File: src/rtl/fifo_queue_pkg.sv
// Shared defaults for the FIFO queue slice: data width, depth and a
// clog2-style helper used to derive the pointer width from the depth.
package fifo_queue_pkg;

    localparam int DEF_W     = 4;
    localparam int DEF_DEPTH = 8;

    // Smallest n with 2**n >= depth; depth is a power of two, so this is exact.
    function automatic int aw_of(input int depth);
        int n;
        n = 0;
        while ((1 << n) < depth) n++;
        return n;
    endfunction

endpackage

File: src/rtl/edge_detect.sv
// Turns a held button level into a one-cycle request pulse on each 0->1
// transition. Inputs are assumed already debounced/synchronised upstream.
module edge_detect (
    input  logic clk,
    input  logic rstn,
    input  logic level,
    output logic pulse
);

    logic prev;

    // Remember last cycle's level so a held button only counts once.
    always_ff @(posedge clk or negedge rstn) begin
        if (!rstn) prev <= 1'b0;
        else       prev <= level;
    end

    assign pulse = level & ~prev;

endmodule

File: src/rtl/fifo_queue.sv
// Circular FIFO of DEPTH words x W bits. `head` shows the current front
// entry, `out` holds the last dequeued word. full/empty decode the count.
// Optional feature: FIFO_QUEUE_EDGE_DETECT_EN treats enq/deq as button
// levels and issues one request per rising transition.
module fifo_queue
    import fifo_queue_pkg::*;
#(
    parameter  int W     = DEF_W,
    parameter  int DEPTH = DEF_DEPTH,
    localparam int AW    = aw_of(DEPTH)
) (
    input  logic          clk,
    input  logic          rstn,
    input  logic          enq,
    input  logic [W-1:0]  in,
    input  logic          deq,
    output logic [W-1:0]  out,
    output logic [W-1:0]  head,
    output logic          full,
    output logic          empty,
    output logic [AW:0]   count
);

    localparam logic [AW:0] CNT_FULL = (AW+1)'(DEPTH);

    logic          enq_s, deq_s;
    logic          enq_ok, deq_ok;
    logic [AW-1:0] wp, rp;
    logic [W-1:0]  mem [DEPTH];

`ifdef FIFO_QUEUE_EDGE_DETECT_EN
    edge_detect u_enq_ed (.clk(clk), .rstn(rstn), .level(enq), .pulse(enq_s));
    edge_detect u_deq_ed (.clk(clk), .rstn(rstn), .level(deq), .pulse(deq_s));
`else
    assign enq_s = enq;
    assign deq_s = deq;
`endif

    // A full queue still takes a write when a read frees the slot this edge;
    // an empty queue never reads, so there is no write-through bypass.
    assign deq_ok = deq_s & ~empty;
    assign enq_ok = enq_s & (~full | deq_ok);

    assign full  = (count == CNT_FULL);
    assign empty = (count == '0);
    assign head  = mem[rp];

    // Storage is not reset; stale words are never visible because head is
    // only meaningful while non-empty and out only loads on accepted reads.
    always_ff @(posedge clk) begin
        if (enq_ok) mem[wp] <= in;
    end

    // Pointers, occupancy and the output register.
    always_ff @(posedge clk or negedge rstn) begin
        if (!rstn) begin
            wp    <= '0;
            rp    <= '0;
            count <= '0;
            out   <= '0;
        end else begin
            if (enq_ok) wp <= wp + 1'b1;
            if (deq_ok) begin
                rp  <= rp + 1'b1;
                out <= mem[rp];
            end
            case ({enq_ok, deq_ok})
                2'b10:   count <= count + 1'b1;
                2'b01:   count <= count - 1'b1;
                default: count <= count;
            endcase
        end
    end

endmodule

File: config.mk
export PLATFORM = asap7
export DESIGN_NAME = fifo_queue
export DESIGN_NICKNAME = d
export VERILOG_FILES = /design/src/rtl/fifo_queue_pkg.sv /design/src/rtl/edge_detect.sv /design/src/rtl/fifo_queue.sv
export SDC_FILE = /design/constraint.sdc
export NUM_CORES = 1
export LEC_CHECK = 0
export BUFFER_PORTS_ARGS = -buffer_cell BUFx2_ASAP7_75t_R
export CAP_MARGIN = 20
export CORE_ASPECT_RATIO = 2
export CORE_MARGIN = 0.75
export CORE_UTILIZATION = 58
export CORNER = BC
export DETAILED_ROUTE_END_ITERATION = 7
export PLACE_DENSITY = 0.79
export SKIP_LAST_GASP = 1
export SYNTH_ARGS = -nofsm -noshare
export SYNTH_HDL_FRONTEND = slang
export SYNTH_SLANG_ARGS = --single-unit
File: constraint.sdc
# times in ps, capacitances in fF
create_clock -name clk -period 260 [get_ports clk]
set_input_delay 26 -clock clk [delete_from_list [all_inputs] [get_ports clk]]
set_output_delay 26 -clock clk [all_outputs]
set_load 3 [all_outputs]
# Yosys cells after proc, flatten, opt, wreduce, memory -nomap -nowiden
# Memory sizes are Yosys's and may differ from the RTL's.
# Cells that the tools add are included.
[op_classes]
n_addsub = 4
n_eq_ne = 3
n_mux = 3
bitwise_logic = 5
n_reduce_logical = 2
[ops]
columns = ["op", "n"]
rows = [
  ["$pmux 4 s2", 1],
  ["$add 3x1->3 const B", 2],
  ["$add 4x1->4 const B", 1],
  ["$eq 4x4->1 const B", 1],
  ["$logic_not 4->1", 1],
  ["$sub 4x1->4 const B", 1],
  ["$and 1x1->1", 2],
  ["$eq 2x1->1 const B", 1],
  ["$eq 2x2->1 const B", 1],
  ["$mux 1", 2],
  ["$not 1->1", 2],
  ["$reduce_bool 2->1", 1],
  ["$or 1x1->1", 1],
]
[totals]
reg_bits = 14
ramBits = 32
inputBits = 8
out_inout_bits = 14
wordCells = 22
memories = 1
[memory_table]
columns = ["memory", "depth", "word_bits", "read_ports", "rd_clocked_by_memory_dff", "wr", "line", "rtl"]
rows = [
  ["mem", 8, 4, 1, 0, 1, "fifo_queue.sv:29", "logic [W-1:0] mem [DEPTH];"],
]

# Logic depth before layout (Yosys ltp)
# Gate-level depths: netlist of the first run.
[logic_depth]
word_depth = 7
depth_mapped = 8
mapped_depth_nobuf = 7

# Least setup slack after synthesis of the first run
# OpenSTA, ideal clock, no wires.
[synth_timing]
path_kind = "reg2reg"
from = "register count[2]"
to = "register count[2]"
setup_time_ps = 5.7
t_arrival_ps = 222.1
required_ps = 254.3
path_slack_ps = 32.2
path_stages_with_launch = 9
path_buffers = 1
period_less_slack_ps = 227.8
path_cell_list = "DFFASRHQNx1 -> BUFx6f -> AND4x2 -> OR3x2 -> INVx1 -> FAx1 -> OR4x1 -> OA211x2 -> AO221x1"
[synth_between]
elab_chain_cells = 7
word_cells_on_any_way = 13
classes_between = "add/sub (2); eq/ne (3); mux (1); bitwise (5); reduce/logical (2)"
[synth_rtl]
columns = ["item", "line", "rtl"]
rows = [
  ["from (decl)", "fifo_queue.sv:21", "output logic [AW:0] count"],
  ["from (signal assigned)", "fifo_queue.sv:68", "2'b10: count <= count + 1'b1;"],
  ["from (signal assigned)", "fifo_queue.sv:69", "2'b01: count <= count - 1'b1;"],
  ["from (signal assigned)", "fifo_queue.sv:70", "default: count <= count;"],
  ["$logic_not 4->1 *", "fifo_queue.sv:45", "assign empty = (count == '0);"],
  ["net empty", "fifo_queue.sv:20", "output logic empty,"],
  ["$not 1->1 *", "fifo_queue.sv:41", "assign deq_ok = deq_s & ~empty;"],
  ["$and 1x1->1 *", "fifo_queue.sv:41", ""],
  ["$or 1x1->1", "fifo_queue.sv:42", "assign enq_ok = enq_s & (~full | deq_ok);"],
  ["$and 1x1->1", "fifo_queue.sv:42", ""],
  ["$eq 2x1->1 / $eq 2x2->1 (equally long branches)", "fifo_queue.sv:67", "case ({enq_ok, deq_ok})"],
  ["$pmux 4 s2 / $reduce_bool 2->1 (equally long branches)", "-", ""],
]
# The timed path passes the listed nets; every way through them passes the cells marked *.
# A chain may end at the register's enable or synchronous reset.

# Worst setup path in the final report of the first run
[layout_timing]
from = "register rp[0]"
to = "output port head[1]"
[layout_between]
elab_chain_cells = 1
[layout_rtl]
columns = ["item", "line", "rtl"]
rows = [
  ["from (decl)", "fifo_queue.sv:28", "logic [AW-1:0] wp, rp;"],
  ["from (signal assigned)", "fifo_queue.sv:64", "rp <= rp + 1'b1;"],
  ["$mem_v2 8x4", "-", ""],
  ["to (decl)", "fifo_queue.sv:18", "output logic [W-1:0] head,"],
]
# Every way passes these cells.

==> results of run 1 <==
[per-layer routing]
layer | up-vias | global-route usage [%] | share of wire, %
M1 | 973 | - | -
M2 | 1349 | 15.9 | 32
M3 | 104 | 21.3 | 58
M4 | 18 | 2.31 | 6.6
M5 | 0 | 3.78 | 3.5
M6 | 0 | 0 | 0
M7 | - | 0 | 0
[state kept, by name (all words and copies together), names as in the netlist]
register and cells:
mem 32, wp 3, rp 3, out 4, count 4
[logic make-up after synthesis]
family                   after synthesis  share of synthesized area [%]
AND/OR/NAND/NOR                       94                           24.8
AO/OA/AOI/OAI                         73                           21.2
buffers and inverters                 60                           10.2
flip-flops                            46                           40.9
XOR/XNOR                               5                           2.28
adder cells (fa/ha/maj)                1                          0.571
other                                  1                          0.122
[cell usage after synthesis (all sizes together) (2+ instances only)]
library cell / count
OAI21: 4
BUF: 15
OA21: 5
INV: 45
AND2: 10
OA211: 13
OA31: 4
DFFHQN: 32
OR4: 2
XNOR2: 4
AO21: 45
NAND3: 3
OR3: 4
NAND2: 23
AND3: 25
AND4: 8
NOR2: 11
OR2: 7
DFFASRHQN: 14
[power breakdown]
group / leakage, nW / internal, mW / switching [mW]
registers: 6.64 / 0.491 / 0.0963
clock network: 0.739 / 0.0862 / 0.0849
logic: 14.7 / 0.393 / 0.421
total: 22.1 / 0.970 / 0.602
[placed cells by master (no fill, tap or decap), types with 3 or more instances in the layout]
master       instances
INVx1               45
AO21x1              45
DFFHQNx1            32
AND3x1              25
BUFx2               24
NAND2x1             23
DFFASRHQNx1         14
TIEHIx1             14
OA211x2             13
NOR2x1              11
AND2x2              10
AND4x1               7
OR2x2                6
OA21x2               5
BUFx4                5
BUFx3                5
OAI21x1              4
OA31x2               4
XNOR2x2              4
OR3x1                3
[worst paths after layout]
path / depth (start not counted) / startpoint / slack, ps / to
worst max-delay path: 6 / rp[0] / 4 / head[1]
worst min-delay path: 2 / in[3] / 4 / mem[0][3]
worst max register to register: 7 / count[3] / 40 / count[2]
worst min register to register: 2 / mem[2][1] / 45 / mem[2][1]
max in group asynchronous: 3 / rstn / 240 / wp[1]
min in group asynchronous: 3 / rstn / 6 / rp[0]
[worst max-delay path: cells and delay by family (launching register included)]
| kind | cells | cell delay [ps] |
|---|---|---|
| buffers and inverters | 2 | 52 |
| AOI/OAI and AO/OA | 2 | 49 |
| and+or+nand+nor | 2 | 27 |
| DFF | 1 | 42 |
[final cells by class]
| class | count | share of cell area (%) |
|---|---|---|
| clock buffer | 8 | 2.33 |
| inverter | 45 | 4.91 |
| multi-input combinational | 173 | 43.6 |
| sequential | 46 | 36.5 |
| tap | 80 | 5.82 |
| tie | 14 | 1.53 |
| timing repair buffer | 28 | 5.28 |
[through the flow]
step	util [%]	hold slack, ps	cells	power (mW)	area, um^2
2_1_floorplan	-	9.10	293	1.33	36.3
3_3_place_gp	65.5	31.3	384	1.40	39.0
3_5_place_dp	65.5	31.3	384	1.41	39.0
4_1_cts	67.3	5.18	394	1.57	40.1
5_1_grt	67.3	3.69	394	1.62	40.1
6_report	67.3	4.21	394	1.57	40.1
==> impl_metrics.ini, run 1 <==
[clock_tree]
clkTransAtPathRegs_ps = 21
cts.htree.levels = 2
postCtsHoldBufs = 2
cts_tree = built
clk_latency_ps = 44
postCtsSetupBuffers = 0
clockBufferDepth = 2
cts_buffers = 5
cts_root_buf = BUFx4
cts_resized = 0
cts_sinks = 46

[grt]
grt_max_degree = 36
overflow = 0
grt_first_pass_wirelength_um = 1030
grt_pass1_vias = 2316
grt_usage_pct = 9.02

[placement]
pre_cts_ws_ps = 43.1
numPortBuffers = 21
hpwl_um = 485
gp_congestion = 0.597

[route]
wl_per_cell_um = 1.59
m2Wirelength_um = 200
wl_m3_um = 361
drt_iter0_drc = 37
remaining_drc_errors = 0
vias = 2444
first_pass_iters = 3
vias_per_cell = 6.20
ant_nets = 0
wirelength_um = 625
wl_m4_um = 41

[power_and_ir_drop]
p_leak_nw = 22.1
p_per_area_nw_per_um2 = 39200
peakVddDrop_mv = 15.8

[sta]
fmax_mhz = 3910
period_needed_ps = 256
fin_setup_tns_ps = 0
setup_violations = 0
relSlewSlack_pct = 71.3
period_share_pct = 98.5
finalHoldViolations = 0
worst_pin_slew_ps = 91.7
maxSlewViolCount = 0
setup_slack_ps = 4.01
grt_setup_unrepaired = no
finClkSkew_ps = 3.43

[yosys]
synth.largest_area_cell = DFFHQNx1
yosysTopAreaCellShare_pct = 26.1
synth-main-ff-cell = DFFHQNx1
async_flop_share_pct = 30.4
synth.distinct_cells = 32
ys_ff_latch = 46
syn_avg_cell_area_um2 = 0.128
ys_warn_count = 1
synth_area_leaders = DFFHQNx1 (26%), DFFASRHQNx1 (15%), AO21x1 (11%), AND3x1 (6.1%), NAND2x1 (5.6%)
synth_area_um2 = 35.8
synthCells = 280
yosysSeqAreaShare_pct = 40.9

[critical_path]
critical_path_arrival_ps = 230
start_kind = flip-flop
cp-end-kind = output pin
worstPathRequired_ps = 234
slowest_stage = DFFASRHQNx1
cp_max_fo = 35
crit_type = reg -> out
max_stage_delay_ps = 42
path_cells = BUFx3 -> NAND2x1 -> OA211x2 -> AO21x1 -> OR2x2 -> BUFx2

[cells_and_area]
regArea_um2 = 14.6
multi_input_area_um2 = 17.5
area_growth_pct = 12.0
nFillCells = 333
nets = 322
drive_above_1_share_pct = 26.1
antennaDiodeCount = 0

[die]
die-area_um2 = 88.9
placementRows = 40
die-height_um = 12.6
coreArea_um2 = 59.5
initial_utilization_pct = 60.1
io-pin-count = 22
die_width_um = 7.05

[hold_path]
holdCritPathClass = in -> reg

[run]
maxCapViolCount = 0

[outcome]
outcome = finished clean
Note: power is estimated with default switching activity, not from simulation.
==> run 2, diff against run 1 <==
Settings changed: MAX_ROUTING_LAYER set to M5.
==> run 2 against run 1 <==
Compared with the run above:
- sequential share of layout area rose by 0.19 points
- via count is 1.6% lower
- combinational power about the same
- first-iteration DRC count grew 16%
- routed wire length increased by 1.6%
- sequential power is essentially flat
- cell area shrank 0.51%
- critical path type unchanged
- critical endpoint is now head[2]
- largest cell class unchanged
==> impl_metrics.ini, run 2 (synthesis results as in run 1) <==
[clock_tree]
cts_tree = built
postCtsHoldBufs = 2
clkTransAtPathRegs_ps = 19
cts.htree.levels = 2
cts_root_buf = BUFx4
cts_buffers = 5
postCtsSetupBuffers = 0
clk_latency_ps = 43
cts_resized = 0
cts_sinks = 46
clockBufferDepth = 2

[cells_and_area]
top_regs = mem x32, count x4, out x4
drive_above_1_share_pct = 26.1
nets = 322
nFillCells = 358
largest_reg_flops = 32
area_growth_pct = 11.4
final_cell_mix = INVx1 (45), AO21x1 (45), DFFHQNx1 (32)
regMostFlops = mem
antennaDiodeCount = 0
fin_area_um2 = 39.8

[route]
ant_nets = 0
wl_per_cell_um = 1.61
first_pass_iters = 4
vias = 2404
remaining_drc_errors = 0
wirelength_um = 635
vias_per_cell = 6.10
drt_iter0_drc = 43

[grt]
grt_first_pass_wirelength_um = 1030
grt_usage_pct = 11.8
grt_pass1_vias = 2302
grt_max_degree = 36
overflow = 0

[sta]
holdWs_ps = 5.40
period_needed_ps = 253
finClkSkew_ps = 2.51
worst_pin_slew_ps = 93.6
grt_setup_unrepaired = no
relSlewSlack_pct = 70.7
fin_setup_tns_ps = 0
maxSlewViolCount = 0
finalHoldViolations = 0
fmax_mhz = 3950
period_share_pct = 97.4
setup_violations = 0

[placement]
numPortBuffers = 21
gp_congestion = 0.687
dpl_cell_area_um2 = 39.0
hpwl_um = 489

[die]
die-height_um = 12.6
initial_utilization_pct = 60.1
die_width_um = 7.05
placementRows = 40
coreArea_um2 = 59.5
io-pin-count = 22
die-area_um2 = 88.9

[power_and_ir_drop]
total_power_mw = 1.54
peakVddDrop_mv = 15.0
p_leak_nw = 21.9
p_per_area_nw_per_um2 = 38800

[critical_path]
critical_path_arrival_ps = 227
worstPathRequired_ps = 234
cp-end-kind = output pin
start_kind = flip-flop
cp_max_fo = 35
crit_type = reg -> out

[outcome]
outcome = finished clean

[run]
maxCapViolCount = 0

[hold_path]
holdCritPathClass = in -> reg
[run 2: changes by cell type in the layout (fill, tap and decap cells not counted), sizes merged]
cell  before  now
BUF       36   35
INV       45   46
[run 2: per-stage QoR]
step           std cells  setup WS, ps  util (%)
6_report             394          6.65      67.0
5_1_grt              394          1.33      67.0
4_1_cts              394          9.52      67.0
3_5_place_dp         384          42.8      65.5
3_3_place_gp         384          48.3      65.5
2_1_floorplan        293          32.2         -
[run 2: cell type report]
cell class / count / area (um^2) / share of cell area, %
clock buffer: 7 / 0.656 / 1.65
sequential: 46 / 14.6 / 36.7
inverter: 45 / 1.97 / 4.94
multi-input combinational: 173 / 17.5 / 43.8
tie: 14 / 0.612 / 1.54
tap: 80 / 2.33 / 5.85
timing repair buffer: 28 / 2.11 / 5.31
clock inverter: 1 / 0.0729 / 0.183
[run 2: worst max-delay path, cell delays in order, from the launching register on]
cell         delay (ps)
DFFASRHQNx1          41
BUFx3                35
NOR2x1               19
AO21x1               20
AO21x1               19
OR2x2                17
BUFx2                16
[run 2: final timing paths]
| kind | startpoint | end | slack [ps] | depth (start not counted) |
|---|---|---|---|---|
| setup reg to reg | count[3] | count[2] | 39 | 7 |
| hold reg to reg | mem[4][3] | mem[4][3] | 45 | 2 |
| max in group asynchronous | rstn | out[3] | 239 | 3 |
| setup / recovery | rp[0] | head[2] | 7 | 6 |
| hold / removal | in[3] | mem[0][3] | 5 | 2 |
| min in group asynchronous | rstn | out[0] | 8 | 3 |
[run 2: power breakdown]
group          switching, mW  internal [mW]  total [mW]
clock network         0.0853         0.0582       0.143
registers             0.0964          0.491       0.587
logic                  0.421          0.393       0.814
total                  0.603          0.942        1.54
[run 2: routing by layer]
layer | wire length (um) | GRT usage [%] | up-vias | part of all wire (%)
M1 | - | - | 973 | -
M2 | 206 | 16.3 | 1337 | 32
M3 | 376 | 21.2 | 77 | 59
M4 | 30 | 2.08 | 17 | 4.7
M5 | 21 | 3.65 | 0 | 3.3
M6 | 0 | - | 0 | 0
M7 | 0 | - | - | 0
==> run 3, diff against run 2 <==
Settings changed: CORE_UTILIZATION 58 to 54, MAX_ROUTING_LAYER M5 to unset, PLACE_DENSITY 0.79 to 0.84.
Clock period 260 ps to 230 ps, I/O delays scaled along.
==> run 3 against run 2 <==
Compared with the run above:
- the flow now finishes with violations (setup timing)
- largest cell class unchanged
- first-iteration DRC count unchanged
- critical endpoint is now head[0]
- sequential power increased by 12%
- cell area increased by 2.0%
==> impl_metrics.ini, run 3 (synthesis results as in run 1) <==
[critical_path]
critical_path_arrival_ps = 212
crit_path_start = rp[0]
worstSetupEndpoint = head[0]
worstPathRequired_ps = 207
cp-end-kind = output pin
slowest_stage = DFFASRHQNx1
rr_worst_depth = 7
path_cells = BUFx10 -> NAND2x1 -> OA211x2 -> AO21x1 -> OR2x2 -> BUFx2
cp_max_fo = 18
start_kind = flip-flop
crit_type = reg -> out
max_stage_delay_ps = 49
r2r_start = count[3]
reg2reg_slack_ps = 12
r2r-end = count[2]

[clock_tree]
cts.htree.levels = 2
cts_root_buf = BUFx4
cts_buffers = 5
clk_latency_ps = 44
clockBufferDepth = 2
clkTransAtPathRegs_ps = 19
cts_tree = built
cts_sinks = 46

[cells_and_area]
area_growth_pct = 13.7
top_regs = mem x32, count x4, out x4
largest_reg_flops = 32
drive_above_1_share_pct = 27.0
antennaDiodeCount = 0
nets = 326
fin_area_um2 = 40.6
regMostFlops = mem
final_util_pct = 62.6
final_cell_mix = INVx1 (45), AO21x1 (45), DFFHQNx1 (32)

[sta]
period_share_pct = 102
relSlewSlack_pct = 80.5
finClkSkew_ps = 2.41
finalHoldViolations = 0
fmax_mhz = 4250
setup_violations = 4
period_needed_ps = 235
holdWs_ps = 3.01
maxSlewViolCount = 0
worst_pin_slew_ps = 62.5
grt_setup_unrepaired = yes
setup_slack_ps = -5.30

[grt]
grt_first_pass_wirelength_um = 1000
grt_max_degree = 36
grt_usage_pct = 8.63
grt_pass1_vias = 2268
overflow = 0

[power_and_ir_drop]
p_sw_uw = 685
p_clk_share_pct = 10.8
total_power_mw = 1.80
seqPwrFrac_pct = 36.3
peakVddDrop_mv = 23.7
power_switching_share_pct = 38.0
p_per_area_nw_per_um2 = 44400
p_leak_nw = 22.5
internal_power_mw = 1.12
pwr-share-comb_pct = 52.9

[die]
die-area_um2 = 94.4
coreArea_um2 = 64.9
initial_utilization_pct = 55.1
die_width_um = 7.25
placementRows = 42
io-pin-count = 22
die-height_um = 13.0

[placement]
hpwl_um = 471
pre_cts_ws_ps = 15.2
gp_congestion = 0.574
dpl_cell_area_um2 = 39.2
numPortBuffers = 21

[route]
vias_per_cell = 5.96
drt_iter0_drc = 43
remaining_drc_errors = 0
vias = 2397
first_pass_iters = 4
ant_nets = 0
wl_per_cell_um = 1.52
wirelength_um = 611

[outcome]
violations = setup timing
outcome = finished, violations left

[hold_path]
holdCritPathClass = in -> reg
min_from = in[3]
whs_path_depth = 2

[run]
maxCapViolCount = 0
-- run 3: cell count changes in the layout (fill, tap and decap cells not counted) --
cell / previous run / this run
BUFx12: 0 / 1
BUFx4f: 0 / 1
BUFx2: 25 / 24
BUFx4: 5 / 6
INVx3: 1 / 0
BUFx10: 0 / 1
BUFx3: 5 / 7
-- run 3: layout make-up --
class	instances	area, um^2
fill	325	24.3
multi-input combinational	173	17.5
sequential	46	14.6
timing repair buffer	32	2.60
tap	84	2.45
inverter	45	1.97
clock buffer	8	0.933
tie	14	0.612
-- run 3: repair_timing --
| action | CTS | global route |
|---|---|---|
| resized for setup | 1 | 0 |
| pin swaps | 0 | 0 |
| hold buffers | 2 | 0 |
| endpoints found under the setup margin | 4 | 4 |
| setup buffers | 1 | 1 |
| endpoints found under the hold margin | 14 | 0 |
| cloned | 0 | 1 |
-- run 3: per-stage QoR --
stage / cells / TNS [ps]
2_1_floorplan: 293 / 0
3_3_place_gp: 389 / 0
6_report: 402 / -16.7
3_5_place_dp: 389 / 0
4_1_cts: 400 / -10.0
5_1_grt: 402 / -47.9
-- run 3: power groups by stage --
| stage | combinational (mW) | sequential, mW | clock (mW) |
|---|---|---|---|
| 2_1_floorplan | 0.859 | 0.639 | 0 |
| 3_3_place_gp | 0.921 | 0.666 | 0 |
| 3_5_place_dp | 0.930 | 0.668 | 0 |
| 4_1_cts | 0.945 | 0.654 | 0.195 |
| 5_1_grt | 1.00 | 0.664 | 0.203 |
| 6_report | 0.955 | 0.655 | 0.195 |
-- run 3: worst min-delay path by stage --
| stage | end | slack (ps) |
|---|---|---|
| detailed placement | rp[0] | 29 |
| global placement | rp[0] | 28 |
| CTS | mem[0][3] | 2 |
| finish | mem[0][3] | 3 |
| floorplan | count[0] | 6 |
| global route | mem[0][3] | 1 |
-- run 3: worst max-delay path, delay by kind of cell, from the launching register on --
family                 cells  cell delay [ps]
DFF                        1               49
AOI/OAI and AO/OA          2               48
buffers and inverters      2               40
and+or+nand+nor            2               26
-- run 3: routing by layer --
layer	wire length (um)	global-route usage [%]	share of wire [%]
M2	190	14.9	31
M3	364	21.0	60
M4	38	2.34	6.2
M5	16	3.01	2.6
M6	0	0	0
M7	0	0	0
